[src/rtl/scs8hd_tmr_pkg.sv]
// Shared types and helpers for the TMR scrub controller: state encoding, lane indices,
// and the bitwise majority vote and lane-mismatch functions.
package scs8hd_tmr_pkg;

    // Widest word the vote helpers handle; callers zero-extend narrower words.
    localparam int MAX_W     = 64;
    localparam int NUM_LANES = 3;
    localparam int LANE0     = 0;
    localparam int LANE1     = 1;
    localparam int LANE2     = 2;

    typedef enum logic [1:0] {
        IDLE    = 2'd0,
        CHECK   = 2'd1,
        CORRECT = 2'd2
    } tmr_state_e;

    function automatic logic [MAX_W-1:0] maj3_vec(input logic [MAX_W-1:0] a,
                                                  input logic [MAX_W-1:0] b,
                                                  input logic [MAX_W-1:0] c);
        return (a & b) | (b & c) | (a & c);
    endfunction

    function automatic logic lane_mismatch(input logic [MAX_W-1:0] copy,
                                           input logic [MAX_W-1:0] vote);
        return |(copy ^ vote);
    endfunction

endpackage

[src/rtl/scs8hd_tmr_vote.sv]
// Combinational bitwise 2-of-3 vote over three copies plus per-lane mismatch mask.
// Zero latency, no flow control.
module scs8hd_tmr_vote
    import scs8hd_tmr_pkg::*;
#(
    parameter int WIDTH = 8
) (
    input  logic [WIDTH-1:0]     copy0_i,
    input  logic [WIDTH-1:0]     copy1_i,
    input  logic [WIDTH-1:0]     copy2_i,
    output logic [WIDTH-1:0]     vote_o,
    output logic [NUM_LANES-1:0] mismatch_o
);

    logic [MAX_W-1:0] c0_ext;
    logic [MAX_W-1:0] c1_ext;
    logic [MAX_W-1:0] c2_ext;
    logic [MAX_W-1:0] vote_ext;

    assign c0_ext   = MAX_W'(copy0_i);
    assign c1_ext   = MAX_W'(copy1_i);
    assign c2_ext   = MAX_W'(copy2_i);
    assign vote_ext = maj3_vec(c0_ext, c1_ext, c2_ext);
    assign vote_o   = vote_ext[WIDTH-1:0];

    assign mismatch_o[LANE0] = lane_mismatch(c0_ext, vote_ext);
    assign mismatch_o[LANE1] = lane_mismatch(c1_ext, vote_ext);
    assign mismatch_o[LANE2] = lane_mismatch(c2_ext, vote_ext);

endmodule

[src/rtl/scs8hd_tmr_scrub_ctrl.sv]
// TMR register with periodic scrub; rd_data is the combinational vote, writes land next edge and
// stall (wr_ready low) during CHECK/CORRECT. Optional fault-injection port under TMR_FAULT_INJ_EN.
module scs8hd_tmr_scrub_ctrl
    import scs8hd_tmr_pkg::*;
#(
    parameter int WIDTH        = 8,
    parameter int SCRUB_PERIOD = 16,
    parameter int CNT_W        = 8
) (
    input  logic                 CLK,
    input  logic                 RESET,
    input  logic                 wr_valid,
    input  logic [WIDTH-1:0]     wr_data,
`ifdef TMR_FAULT_INJ_EN
    input  logic                 inj_valid,
    input  logic [1:0]           inj_lane,
    input  logic [WIDTH-1:0]     inj_mask,
`endif
    output logic                 wr_ready,
    output logic [WIDTH-1:0]     rd_data,
    output logic                 scrub_busy,
    output logic                 err_valid,
    output logic [NUM_LANES-1:0] err_lane,
    output logic                 err_multi,
    output logic [CNT_W-1:0]     err_count
);

    localparam int TMR_W = (SCRUB_PERIOD > 2) ? $clog2(SCRUB_PERIOD) : 1;
    localparam logic [TMR_W-1:0] TMR_LAST = TMR_W'(SCRUB_PERIOD - 1);

    tmr_state_e           state_q, state_d;
    logic [TMR_W-1:0]     timer_q, timer_d;
    logic [WIDTH-1:0]     copy_q [NUM_LANES];
    logic [WIDTH-1:0]     copy_d [NUM_LANES];
    logic [WIDTH-1:0]     vote_q, vote_d;
    logic [NUM_LANES-1:0] mask_q, mask_d;
    logic [NUM_LANES-1:0] err_lane_q, err_lane_d;
    logic                 err_multi_q, err_multi_d;
    logic [CNT_W-1:0]     err_count_q, err_count_d;

    logic [WIDTH-1:0]     vote;
    logic [NUM_LANES-1:0] mismatch;
    logic                 wr_fire;

    scs8hd_tmr_vote #(.WIDTH(WIDTH)) u_vote (
        .copy0_i    (copy_q[LANE0]),
        .copy1_i    (copy_q[LANE1]),
        .copy2_i    (copy_q[LANE2]),
        .vote_o     (vote),
        .mismatch_o (mismatch)
    );

    assign wr_ready   = (state_q == IDLE);
    assign wr_fire    = wr_valid && wr_ready;
    assign rd_data    = vote;
    assign scrub_busy = (state_q == CHECK) || (state_q == CORRECT);
    assign err_valid  = (state_q == CORRECT);
    assign err_lane   = err_lane_q;
    assign err_multi  = err_multi_q;
    assign err_count  = err_count_q;

    always_comb begin
        state_d     = state_q;
        timer_d     = timer_q;
        copy_d      = copy_q;
        vote_d      = vote_q;
        mask_d      = mask_q;
        err_lane_d  = err_lane_q;
        err_multi_d = err_multi_q;
        err_count_d = err_count_q;

        unique case (state_q)
            IDLE: begin
                if (wr_fire) begin
                    for (int k = 0; k < NUM_LANES; k++) copy_d[k] = wr_data;
                    timer_d = '0;
                end else begin
`ifdef TMR_FAULT_INJ_EN
                    // Lane index 3 matches no copy and is dropped.
                    for (int k = 0; k < NUM_LANES; k++) begin
                        if (inj_valid && (inj_lane == 2'(k))) copy_d[k] = copy_q[k] ^ inj_mask;
                    end
`endif
                    if (timer_q == TMR_LAST) begin
                        timer_d = '0;
                        state_d = CHECK;
                    end else begin
                        timer_d = timer_q + TMR_W'(1);
                    end
                end
            end
            CHECK: begin
                vote_d  = vote;
                mask_d  = mismatch;
                state_d = (mismatch != '0) ? CORRECT : IDLE;
            end
            CORRECT: begin
                for (int k = 0; k < NUM_LANES; k++) copy_d[k] = vote_q;
                err_lane_d  = mask_q;
                err_multi_d = &mask_q;
                if (err_count_q != {CNT_W{1'b1}}) err_count_d = err_count_q + CNT_W'(1);
                state_d = IDLE;
            end
            default: state_d = IDLE;
        endcase
    end

    always_ff @(posedge CLK) begin
        if (RESET) begin
            state_q     <= IDLE;
            timer_q     <= '0;
            for (int k = 0; k < NUM_LANES; k++) copy_q[k] <= '0;
            vote_q      <= '0;
            mask_q      <= '0;
            err_lane_q  <= '0;
            err_multi_q <= 1'b0;
            err_count_q <= '0;
        end else begin
            state_q     <= state_d;
            timer_q     <= timer_d;
            copy_q      <= copy_d;
            vote_q      <= vote_d;
            mask_q      <= mask_d;
            err_lane_q  <= err_lane_d;
            err_multi_q <= err_multi_d;
            err_count_q <= err_count_d;
        end
    end

endmodule
[config.mk]
export PLATFORM = asap7
export DESIGN_NAME = scs8hd_tmr_scrub_ctrl
export DESIGN_NICKNAME = d
export VERILOG_FILES = /design/src/rtl/scs8hd_tmr_pkg.sv /design/src/rtl/scs8hd_tmr_vote.sv /design/src/rtl/scs8hd_tmr_scrub_ctrl.sv
export SDC_FILE = /design/constraint.sdc
export NUM_CORES = 1
export LEC_CHECK = 0
export BUFFER_PORTS_ARGS = -buffer_cell BUFx2_ASAP7_75t_R
export CAP_MARGIN = 40
export CORE_UTILIZATION = 45
export CORNER = WC
export CTS_BUF_LIST = BUFx8_ASAP7_75t_R
export DETAILED_ROUTE_END_ITERATION = 10
export GPL_ROUTABILITY_DRIVEN = 1
export GPL_TIMING_DRIVEN = 0
export PLACE_DENSITY = 0.76
export SLEW_MARGIN = 5
export SYNTH_ARGS = -nofsm -noshare
export SYNTH_HDL_FRONTEND = slang
export SYNTH_SLANG_ARGS = --single-unit
[constraint.sdc]
# times in ps, capacitances in fF
create_clock -name CLK -period 575 [get_ports CLK]
set_input_delay 28.75 -clock CLK [delete_from_list [all_inputs] [get_ports CLK]]
set_output_delay 28.75 -clock CLK [all_outputs]
set_load 5 [all_outputs]
==> Flow_metrics.wiki, run 1 <==
{| class="wikitable"
! Metric !! Value
|-
| M4 wire length || ~21 um
|-
| Total buffers and inverters traversed by the critical path || 3
|-
| Max frequency || between 3000 and 4000 MHz
|-
| M2 Usage GRT || 0.08872
|-
| TritonCTS Sinks || 13
|-
| Routed len/inst || 1.020 um
|-
| Post-route clock skew || ~1.7 ps
|-
| Gates resized, CTS repair || 0
|-
| Total via count after detailed routing || 681
|-
| Total global routing overflow || 0
|-
| Run status || finished clean
|-
| Clock H-tree levels || 1
|-
| Element type at the critical path start || flop
|-
| Kind of critical path || flop to flop
|-
| Number of placement rows || 17
|-
| Number of buffers created by CTS || 3
|-
| Effective utilization at floorplan || 0.4706
|-
| Width of the die || 6.721 um
|-
| Critical path, cell by cell || BUFx6f, NAND2x2, BUFx12f, NAND2x1, OA211x2, BUFx6f
|-
| Worst-case hold slack || 12.53 ps
|-
| Antenna Cells || 0
|-
| First-iteration detailed-routing DRC count || 11
|-
| Clock slew at reported path FFs || 18 ps
|-
| Crit path required time || around 630 ps
|-
| Final RePlAce weighted congestion || 0.4919
|-
| Vias in the first global route || 697
|-
| GRT M4 Usage || 0.03401
|-
| Remaining antenna violation count || 0
|-
| IR drop worst, VDD || ~2100 uV
|-
| Crit path max-delay family || buffers and inverters
|-
| Count of distinct cell types in the synthesized netlist || 19
|-
| Via-to-Cell Ratio || 4.480
|-
| Yosys Warn Count || 1
|-
| Count of final setup violators || 0
|-
| Ranking of synthesized cells by area || DFFHQNx1_ASAP7_75t_R, BUFx2_ASAP7_75t_R, OA211x2_ASAP7_75t_R
|-
| Number of max-cap violations || 0
|-
| Most Frequent Cell on Critical Path || BUFx6f_ASAP7_75t_R
|-
| Total wire length || 155 um
|-
| Number of standard cells in the layout, taps in and fillers out || 152
|-
| M3 WL || approximately 66 um
|-
| Post-synthesis to final-layout area growth || 35.32%
|-
| Flip-flop and latch count after synthesis || 13
|-
| DIE AREA || 45.17 sq um
|-
| Sequential-to-total area share from yosys stat || 0.3779
|-
| Worst-path cell with the longest stage delay || DFFHQNx1_ASAP7_75t_R
|-
| Global-route wire length before repair || 266 um
|-
| Top-area cell type share of the netlist area || 0.3779
|-
| Postcts setup bufs || 0
|-
| Top cell type by total area after synthesis || DFFHQNx1_ASAP7_75t_R
|-
| Count of input and output buffers || 20
|-
| Transition time of the tightest slew-check pin || 76.40 ps
|-
| Post-layout minimum cycle time || 312.7 ps
|-
| Worst setup slack before clock tree synthesis || 263.2 ps
|-
| Crit path setup slack, layout || 262.3 ps
|-
| Root buf cell || BUFx8_ASAP7_75t_R
|-
| Net count, final || 130
|-
| Placed cells || around 150
|-
| Setup_tns || 0 ps
|-
| Die span in y || 6.721 um
|-
| Number of I/O pins || 34
|-
| Worst slew slack as a fraction of its limit || 0.7613
|-
| Final Slew Violations || 0
|-
| Delay contributed by the slowest stage of the critical path || 85 ps
|-
| Pin count of the biggest net entering global routing || 11
|-
| Capturing element type of the critical path || flop
|-
| Setup repair after global routing missed its margin || no
|-
| M3 GRT Util || 0.08352
|-
| HPWL after detailed placement || between 100 and 150 um
|-
| Syn_area_per_cell || roughly 0.12 sq um
|-
| Ratio of cells with drive above 1 in the final layout || 0.5000
|-
| Share of the cycle needed by the critical path after routing || 0.5438
|-
| Clock latency on the worst-skew pair || 60 ps
|-
| Cell area power density || 4160 nW/um^2
|-
| Critical Path AT || 370 ps
|-
| Total of hold buffers inserted after clock tree synthesis || 0
|-
| Clock tree from TritonCTS || built
|-
| M2 Wirelength || 55 um
|-
| Longest Clk Path Bufs || 2
|-
| Most used routing layer || M2
|-
| Power Total || 0.00005647 W
|-
| Hold Fails Final Rpt || 0
|-
| First-pass detailed-route iteration total || 2
|-
| Count of unresolved DRC violations after routing || 0
|-
| Cell Area, Synth || 10.03 sq um
|-
| Core area || 21.32 sq um
|-
| Static power due to leakage || 172.5 nW
|-
| Global routing usage summed across all routing layers || 0.04654
|-
| Largest fanout of any net on the critical path || 10
|-
| Number of instances in the synthesized netlist || 82
|-
| Classification of the worst-slack hold path || primary input to flop
|}
synth_stat cells, drive strengths merged:
master	instances
AND2	1
AND3	2
AND5	1
AO21	2
AO31	2
AOI21	1
BUF	23
DFFHQN	13
INV	13
NAND2	9
NOR2	3
OA211	8
OR3	1
OR5	1
TIELO	1
XOR2	1
cell usage in the layout (no fill, tap or decap):
master / synthesis / layout
DFFHQNx1_ASAP7_75t_R: 13 / 13
BUFx12f_ASAP7_75t_R: 1 / 1
BUFx2_ASAP7_75t_R: 19 / 39
BUFx8_ASAP7_75t_R: 0 / 3
OR5x1_ASAP7_75t_R: 1 / 1
AO31x2_ASAP7_75t_R: 2 / 2
XOR2x2_ASAP7_75t_R: 1 / 1
AOI21x1_ASAP7_75t_R: 1 / 1
AND2x2_ASAP7_75t_R: 1 / 1
AND5x1_ASAP7_75t_R: 1 / 1
OR3x1_ASAP7_75t_R: 1 / 1
AO21x1_ASAP7_75t_R: 2 / 2
NOR2x1_ASAP7_75t_R: 3 / 3
NAND2x2_ASAP7_75t_R: 1 / 1
OA211x2_ASAP7_75t_R: 8 / 8
AND3x1_ASAP7_75t_R: 2 / 2
NAND2x1_ASAP7_75t_R: 8 / 8
TIELOx1_ASAP7_75t_R: 1 / 13
INVx1_ASAP7_75t_R: 13 / 14
BUFx6f_ASAP7_75t_R: 3 / 3
final cells by class:
| cell class | count | area, sq um |
|---|---|---|
| tie cells | 13 | 0.5686 |
| clock buffers | 3 | 0.5249 |
| clock inverters | 1 | 0.04374 |
| multi-input cells | 32 | 3.543 |
| inverters | 13 | 0.5686 |
| plain buffers | 23 | 2.085 |
| well taps | 34 | 0.9914 |
| fillers | 123 | 7.742 |
| repair buffers | 20 | 1.458 |
| flip-flops and latches | 13 | 3.791 |
sequential cells by signal, summed over array words and instances, names as in the netlist:
register,cells
timer_q,4
copy_q,8
state_q,1
final timing paths:
path	start	end	slack, ps	cells past startpoint
hold / removal	RESET	timer_q[0]	13	3
setup reg to reg	state_q[0]	copy_q[21]	262	6
setup / recovery	state_q[0]	copy_q[21]	262	6
hold reg to reg	timer_q[2]	timer_q[2]	98	1
power by group:
part / internal (W) / switching, W / leakage (nW)
logic: 0.00000556 / 0.00000668 / 126
clock network: 0.0000141 / 0.00000692 / 10.3
registers: 0.0000223 / 0.000000790 / 35.8
metal layers:
metal,share of wire,vias to the layer above
M7,0,-
M6,0,0
M5,0.084,0
M4,0.14,20
M3,0.43,44
M2,0.35,318
M1,-,299
cells by family (layout without fill, tap and decap cells):
| kind of cell | count (synthesis) | in the layout | synth area share |
|---|---|---|---|
| simple gates | 18 | 18 | 0.1686 |
| other cells | 1 | 13 | 0.004360 |
| xor+xnor | 1 | 1 | 0.01599 |
| compound gates | 13 | 13 | 0.1686 |
| buf+inv | 36 | 60 | 0.2645 |
| flops | 13 | 13 | 0.3779 |
metrics by stage:
stage,util,cell area [sq um]
finish,0.6368,13.57
detailed placement,0.6101,13.01
global placement,0.6101,13.01
CTS,0.6368,13.57
global route,0.6368,13.57
floorplan,-,10.56
worst min-delay path, delay by kind of cell:
kind,cells,cell delay (ps)
AOI/OAI and AO/OA,1,26
buffers and inverters,1,21
and+or+nand+nor,1,17
Power figures use the tool's default switching activity.
==> run 2: changes to the inputs <==
--- a/config.mk
+++ b/config.mk
@@ -13,7 +13,7 @@
 export DETAILED_ROUTE_END_ITERATION = 10
 export GPL_ROUTABILITY_DRIVEN = 1
 export GPL_TIMING_DRIVEN = 0
-export PLACE_DENSITY = 0.76
+export PLACE_DENSITY = 0.79
 export SLEW_MARGIN = 5
 export SYNTH_ARGS = -nofsm -noshare
 export SYNTH_HDL_FRONTEND = slang
==> constraint.sdc (replaced) <==
# times in ps, capacitances in fF
create_clock -name CLK -period 265 [get_ports CLK]
set_input_delay 13.25 -clock CLK [delete_from_list [all_inputs] [get_ports CLK]]
set_output_delay 13.25 -clock CLK [all_outputs]
set_load 5 [all_outputs]
==> run 2 against run 1 <==
Compared with the run above: die area unchanged; clock power up 120%; global-route usage up 0.29 points; largest power group unchanged; cell area up 1.5%; sequential power up 120%; the flow now finishes with violations (negative setup slack); cell count down 1.3%; total power up 120%; combinational power up 110%; critical path depth down 1; sequential share of layout area down 0.41 points; first-iteration DRC count down 73%.
==> Flow_metrics.wiki, run 2 (same netlist as run 1, synthesis figures left out) <==
{| class="wikitable"
! Metric !! Value
|-
| Area after detailed placement || 13.09 sq um (+0.67%)
|-
| First-pass detailed-route iteration total || 3 (+1)
|-
| Most flop-heavy register || copy_q
|-
| M3 WL || 77 um (+17%)
|-
| Count of unresolved DRC violations after routing || 0 (unchanged)
|-
| IR drop worst, VDD || 3655 uV (+72%)
|-
| Root buf cell || BUFx8_ASAP7_75t_R
|-
| Worst-path cell with the longest stage delay || DFFHQNx1_ASAP7_75t_R
|-
| Worst slew slack as a fraction of its limit || 0.7449 (-0.01640)
|-
| Most Frequent Cell on Critical Path || BUFx6f_ASAP7_75t_R
|-
| Violations in the final reports || negative setup slack
|-
| Post-route clock skew || 1.452 ps (-0.2009 ps)
|-
| M2 Wirelength || 59 um (+7.3%)
|-
| Switching Power || 0.00003190 W (+120%)
|-
| Pin count of the biggest net entering global routing || 11 (unchanged)
|-
| Global-route wire length before repair || 273 um (+2.6%)
|-
| Power share of the combinational group || 0.214 (-0.005)
|-
| Largest fanout of any net on the critical path || 8 (-2)
|-
| Element type at the critical path start || flop
|-
| Post-layout minimum cycle time || 271.3 ps (-41.44 ps)
|-
| M4 wire length || 22 um (+4.8%)
|-
| Delay contributed by the slowest stage of the critical path || 85 ps (about the same)
|-
| Total via count after detailed routing || 690 (+1.3%)
|-
| Final Slew Violations || 0 (unchanged)
|-
| Area of the multi-input gates || 3.776 sq um (+6.6%)
|-
| Share of the cycle needed by the critical path after routing || 1.024 (+0.4798)
|-
| Number of placement rows || 17 (unchanged)
|-
| Transition time of the tightest slew-check pin || 81.65 ps (+5.248 ps)
|-
| Flip-flop count of the largest register, all copies and words added || 8 (unchanged)
|-
| Fraction of power consumed by sequential logic || 0.409 (about the same)
|-
| Register area || 3.791 sq um (unchanged)
|-
| Max frequency || 3687 MHz (+15%)
|-
| Total wire length || 172 um (+11%)
|-
| Clock H-tree levels || 1 (unchanged)
|-
| Remaining antenna violation count || 0 (unchanged)
|-
| Die span in y || 6.721 um (unchanged)
|-
| Uppermost routed layer || M5
|-
| Count of final setup violators || 6 (+6)
|-
| Antenna Cells || 0 (unchanged)
|-
| Kind of critical path || flop to flop
|-
| Via-to-Cell Ratio || 4.600 (+2.7%)
|-
| Ratio of cells with drive above 1 in the final layout || 0.5000 (unchanged)
|-
| Core area || 21.32 sq um (unchanged)
|-
| HPWL after detailed placement || 128.5 um (+0.55%)
|-
| Critical Path AT || 313 ps (-56 ps)
|-
| Crit path setup slack, layout || -6.258 ps (-268.6 ps)
|-
| Number of buffers created by CTS || 3 (unchanged)
|-
| Global routing usage summed across all routing layers || 0.04943 (+0.002889)
|-
| Clock latency on the worst-skew pair || 60 ps (about the same)
|-
| Clock network fraction of design power || 0.376 (+0.004)
|-
| Crit path required time || 307 ps (-325 ps)
|-
| Leading cell types in the layout, fill and taps excluded || BUFx2_ASAP7_75t_R, INVx1_ASAP7_75t_R, TIELOx1_ASAP7_75t_R, DFFHQNx1_ASAP7_75t_R
|-
| Net count, final || 128 (-1.5%)
|-
| Total global routing overflow || 0 (unchanged)
|-
| Routed len/inst || 1.147 um (+12%)
|-
| Run status || finished with violations
|-
| Number of max-cap violations || 0 (unchanged)
|-
| Critical path, cell by cell || BUFx6f, NAND2x2, BUFx12f, BUFx6f, OA211x2
|-
| Clock slew at reported path FFs || 18 ps (about the same)
|-
| Static power due to leakage || 173.4 nW (+0.54%)
|-
| First-iteration detailed-routing DRC count || 3 (-8)
|-
| Cell area power density || 8884 nW/um^2 (+110%)
|-
| Post-synthesis to final-layout area growth || 37.36%
|-
| Capturing element type of the critical path || flop
|-
| Final RePlAce weighted congestion || 0.5278 (+7.3%)
|-
| Worst setup slack before clock tree synthesis || -45.58 ps (-308.8 ps)
|-
| Hold Fails Final Rpt || 0 (unchanged)
|-
| Clock tree from TritonCTS || built
|-
| Largest registers in the final layout || copy_q x8, timer_q x4, state_q x1
|-
| Sw frac || 0.2606 (+0.005645)
|-
| Power Total || 0.0001224 W (+120%)
|-
| Number of I/O pins || 34 (unchanged)
|-
| Count of input and output buffers || 20 (unchanged)
|-
| TritonCTS Sinks || 13 (unchanged)
|-
| Most common library cell in the layout ignoring fill and taps || BUFx2_ASAP7_75t_R
|-
| Number of fill cells || 123 (unchanged)
|-
| Number of standard cells in the layout, taps in and fillers out || 150 (-1.3%)
|-
| Width of the die || 6.721 um (unchanged)
|-
| Internal Dissipation || 0.00009034 W (+120%)
|-
| DIE AREA || 45.17 sq um (unchanged)
|-
| Vias in the first global route || 707 (+1.4%)
|-
| Effective utilization at floorplan || 0.4706 (unchanged)
|-
| Classification of the worst-slack hold path || primary input to flop
|-
| Setup_tns || -22.80 ps (-22.80 ps)
|-
| Setup repair after global routing missed its margin || yes
|-
| Longest Clk Path Bufs || 2 (unchanged)
|-
| Final Instance Area || 13.78 sq um (+1.5%)
|-
| Placed cells || 148 (unchanged)
|}
## run 2: final cells by class
class | instances | share of cell area
clock inverters | 1 | 0.003175
tie cells | 13 | 0.04127
plain buffers | 15 | 0.09841
inverters | 13 | 0.04127
well taps | 34 | 0.07196
multi-input cells | 32 | 0.2741
flip-flops and latches | 13 | 0.2751
clock buffers | 3 | 0.03810
repair buffers | 26 | 0.1566
## run 2: per-stage QoR
stage	util	hold WS, ps
after global routing	0.6464	3.140
after floorplan	-	35.65
after CTS	0.6416	3.104
final	0.6464	3.308
after global placement	0.6142	63.62
after detailed placement	0.6142	64.20
## run 2: path summary, 6_finish.rpt
kind | start | endpoint | slack [ps] | cells after the start
max | state_q[0] | copy_q[18] | -6 | 5
min | wr_data[6] | copy_q[22] | 3 | 2
max reg2reg | state_q[0] | copy_q[18] | -6 | 5
min reg2reg | timer_q[2] | timer_q[2] | 94 | 1
## run 2: critical path: cells and delay by family (launching register included)
kind / cells / cell delay [ps]
AOI/OAI and AO/OA: 1 / 36
buffers and inverters: 3 / 98
DFF: 1 / 85
and+or+nand+nor: 1 / 31
## run 2: routing by layer
layer	GRT usage	vias to the layer above
M1	-	295
M2	0.08902	332
M3	0.08791	44
M4	0.03499	19
M5	0.03483	0
M6	0	0
M7	0	-
## run 2: power groups by stage
stage,Combinational [W],Sequential [W],Clock [W]
floorplan,0.0000224,0.0000511,0
global placement,0.0000272,0.0000513,0
detailed placement,0.0000273,0.0000513,0
CTS,0.0000268,0.0000501,0.0000463
global route,0.0000273,0.0000502,0.0000478
finish,0.0000262,0.0000501,0.0000461
## run 2: repair_timing
item / CTS / global route
pin swaps: 2 / 8
endpoints found under the hold margin: 1 / 0
hold buffers: 1 / 0
endpoints found under the setup margin: 12 / 11
setup buffers: 4 / 2
resized for setup: 0 / 11
==> run 3: changes to the inputs <==
--- a/config.mk
+++ b/config.mk
@@ -11,7 +11,7 @@
 export CORNER = WC
 export CTS_BUF_LIST = BUFx8_ASAP7_75t_R
 export DETAILED_ROUTE_END_ITERATION = 10
-export GPL_ROUTABILITY_DRIVEN = 1
+export GPL_ROUTABILITY_DRIVEN = 0
 export GPL_TIMING_DRIVEN = 0
 export PLACE_DENSITY = 0.79
 export SLEW_MARGIN = 5
==> constraint.sdc (replaced) <==
# times in ps, capacitances in fF
create_clock -name CLK -period 265 [get_ports CLK]
set_input_delay 39.75 -clock CLK [delete_from_list [all_inputs] [get_ports CLK]]
set_output_delay 39.75 -clock CLK [all_outputs]
set_load 5 [all_outputs]
==> run 3 against run 2 <==
Compared with the run above: the run still ends with negative setup slack unresolved; global-route usage is 0.067 points lower; first-iteration DRC count is 67% lower; cell area stayed put; non-clock buffer count is 1 lower; register-to-register slack hardly changed; fmax is 0.41% lower; critical path depth stayed put; critical endpoint unchanged; largest cell class unchanged; highest routed layer unchanged.
==> Flow_metrics.wiki, run 3 (same netlist as run 1, synthesis figures left out) <==
{| class="wikitable"
! Metric !! Value
|-
| Run status || finished with violations
|-
| Violations in the final reports || negative setup slack
|-
| Cell area power density || 8873 nW/um^2 (-0.13%)
|-
| First-pass detailed-route iteration total || 3 (unchanged)
|-
| Number of cells on the worst hold path || 3 (+1)
|-
| Classification of the worst-slack hold path || primary input to flop
|-
| Worst slew slack as a fraction of its limit || 0.7450 (about the same)
|-
| Total via count after detailed routing || 684 (-0.87%)
|-
| Element type at the critical path start || flop
|-
| Clock slew at reported path FFs || 18 ps (about the same)
|-
| DIE AREA || 45.17 sq um (unchanged)
|-
| Remaining antenna violation count || 0 (unchanged)
|-
| Setup repair after global routing missed its margin || yes
|-
| Width of the die || 6.721 um (unchanged)
|-
| Total wire length || 170 um (-1.2%)
|-
| Global routing usage summed across all routing layers || 0.04876 (-0.0006725)
|-
| Most flop-heavy register || copy_q
|-
| IR drop worst, VDD || 3653 uV (about the same)
|-
| Effective utilization at floorplan || 0.4706 (unchanged)
|-
| Placed cells || 148 (unchanged)
|-
| Post-synthesis to final-layout area growth || 37.36% (unchanged)
|-
| Crit path setup slack, layout || -7.374 ps (-1.116 ps)
|-
| Reg2Reg Depth || 5 (unchanged)
|-
| Kind of critical path || flop to flop
|-
| Most used routing layer || M3
|-
| Util after Layout || 0.6464 (unchanged)
|-
| Capturing element type of the critical path || flop
|-
| Via-to-Cell Ratio || 4.591 (-0.20%)
|-
| Antenna Cells || 0 (unchanged)
|-
| Total global routing overflow || 0 (unchanged)
|-
| Count of input and output buffers || 20 (unchanged)
|-
| HPWL after detailed placement || 128.5 um (unchanged)
|-
| Number of placement rows || 17 (unchanged)
|-
| Pin count of the biggest net entering global routing || 11 (unchanged)
|-
| Net count, final || 127 (-0.78%)
|-
| Flip-flop count of the largest register, all copies and words added || 8 (unchanged)
|-
| Transition time of the tightest slew-check pin || 81.61 ps (-0.03120 ps)
|-
| Number of standard cells in the layout, taps in and fillers out || 149 (-0.67%)
|-
| Vias in the first global route || 705 (-0.28%)
|-
| Number of max-cap violations || 0 (unchanged)
|-
| Share of the cycle needed by the critical path after routing || 1.028 (+0.004211)
|-
| Largest registers in the final layout || copy_q x8, timer_q x4, state_q x1
|-
| Most common library cell in the layout ignoring fill and taps || BUFx2_ASAP7_75t_R
|-
| Clock tree from TritonCTS || built
|-
| Clock H-tree levels || 1 (unchanged)
|-
| Die span in y || 6.721 um (unchanged)
|-
| Max frequency || 3671 MHz (-0.41%)
|-
| Global-route wire length before repair || 269 um (-1.5%)
|-
| TritonCTS Sinks || 13 (unchanged)
|-
| Total of hold buffers inserted after clock tree synthesis || 0 (-1)
|-
| M3 GRT Util || 0.08645 (-0.001465)
|-
| Ratio of cells with drive above 1 in the final layout || 0.5043 (+0.004348)
|-
| Final Slew Violations || 0 (unchanged)
|-
| M2 Usage GRT || 0.08643 (-0.002593)
|-
| GRT M4 Usage || 0.03596 (+0.0009718)
|-
| Longest Clk Path Bufs || 2 (unchanged)
|-
| First-iteration detailed-routing DRC count || 1 (-2)
|-
| Post-layout minimum cycle time || 272.4 ps (+1.116 ps)
|-
| Core area || 21.32 sq um (unchanged)
|-
| Power Total || 0.0001222 W (-0.13%)
|-
| Crit path required time || 307 ps (about the same)
|-
| Count of final setup violators || 7 (+1)
|-
| Critical Path AT || 315 ps (about the same)
|-
| Final Instance Area || 13.78 sq um (unchanged)
|-
| Hold Fails Final Rpt || 0 (unchanged)
|-
| Clock latency on the worst-skew pair || 61 ps (about the same)
|-
| Number of buffers created by CTS || 3 (unchanged)
|-
| Largest fanout of any net on the critical path || 8 (unchanged)
|-
| Post-route clock skew || 1.510 ps (+0.05813 ps)
|-
| Routed len/inst || 1.141 um (-0.50%)
|-
| Area after detailed placement || 13.09 sq um (unchanged)
|-
| Count of unresolved DRC violations after routing || 0 (unchanged)
|-
| Static power due to leakage || 176.8 nW (+1.9%)
|-
| Number of I/O pins || 34 (unchanged)
|-
| Worst setup slack before clock tree synthesis || -45.58 ps (unchanged)
|-
| Leading cell types in the layout, fill and taps excluded || BUFx2_ASAP7_75t_R, INVx1_ASAP7_75t_R, TIELOx1_ASAP7_75t_R, DFFHQNx1_ASAP7_75t_R
|-
| Root buf cell || BUFx8_ASAP7_75t_R
|}
==> run 3: cell count changes in the layout (fill, tap and decap cells not counted), sizes merged <==
cell | previous run | this run
BUF | 44 | 43
==> run 3: final timing paths <==
path                    from          to  slack, ps
hold / removal         RESET  timer_q[0]         25
setup reg to reg  state_q[0]  copy_q[18]         -7
hold reg to reg   timer_q[2]  timer_q[2]         94
setup / recovery  state_q[0]  copy_q[18]         -7
==> run 3: area by class of cell <==
type / count / area, sq um
plain buffers: 15 / 1.356
clock buffers: 3 / 0.5249
clock inverters: 1 / 0.04374
fillers: 122 / 7.538
inverters: 13 / 0.5832
multi-input cells: 32 / 3.776
flip-flops and latches: 13 / 3.791
well taps: 34 / 0.9914
tie cells: 13 / 0.5686
repair buffers: 25 / 2.143
==> run 3: critical path, stage by stage (launching register included) <==
cell and delay, ps:
DFFHQNx1_ASAP7_75t_R 85, BUFx6f_ASAP7_75t_R 39, NAND2x2_ASAP7_75t_R 32, BUFx12f_ASAP7_75t_R 36, BUFx6f_ASAP7_75t_R 23, OA211x2_ASAP7_75t_R 36
==> run 3: report_power, final <==
part | internal (W) | switching, W | leakage (nW)
combinational | 0.0000113 | 0.0000146 | 131
clock | 0.0000306 | 0.0000156 | 10.3
sequential | 0.0000483 | 0.00000177 | 35.8
total | 0.0000902 | 0.0000319 | 177
==> run 3: timing repair <==
item	4_1_cts	5_1_grt
setup buffers	4	2
endpoints found under the setup margin	12	11
gates resized for setup	1	13
pin swaps	2	8
==> run 3: metrics by stage <==
step                      TNS [ps]  hold slack, ps
final                       -35.33           24.62
after global routing        -132.8           26.24
after CTS                   -112.1           25.00
after detailed placement    -372.3           90.70
after global placement      -354.5           90.12
after floorplan             -767.1           62.15
==> run 3: layer usage <==
metal	routed length (um)	vias to the layer above
M4	23	20
M3	74	45
M5	15	0
M2	57	326
M1	-	293
M6	0	0
M7	0	-
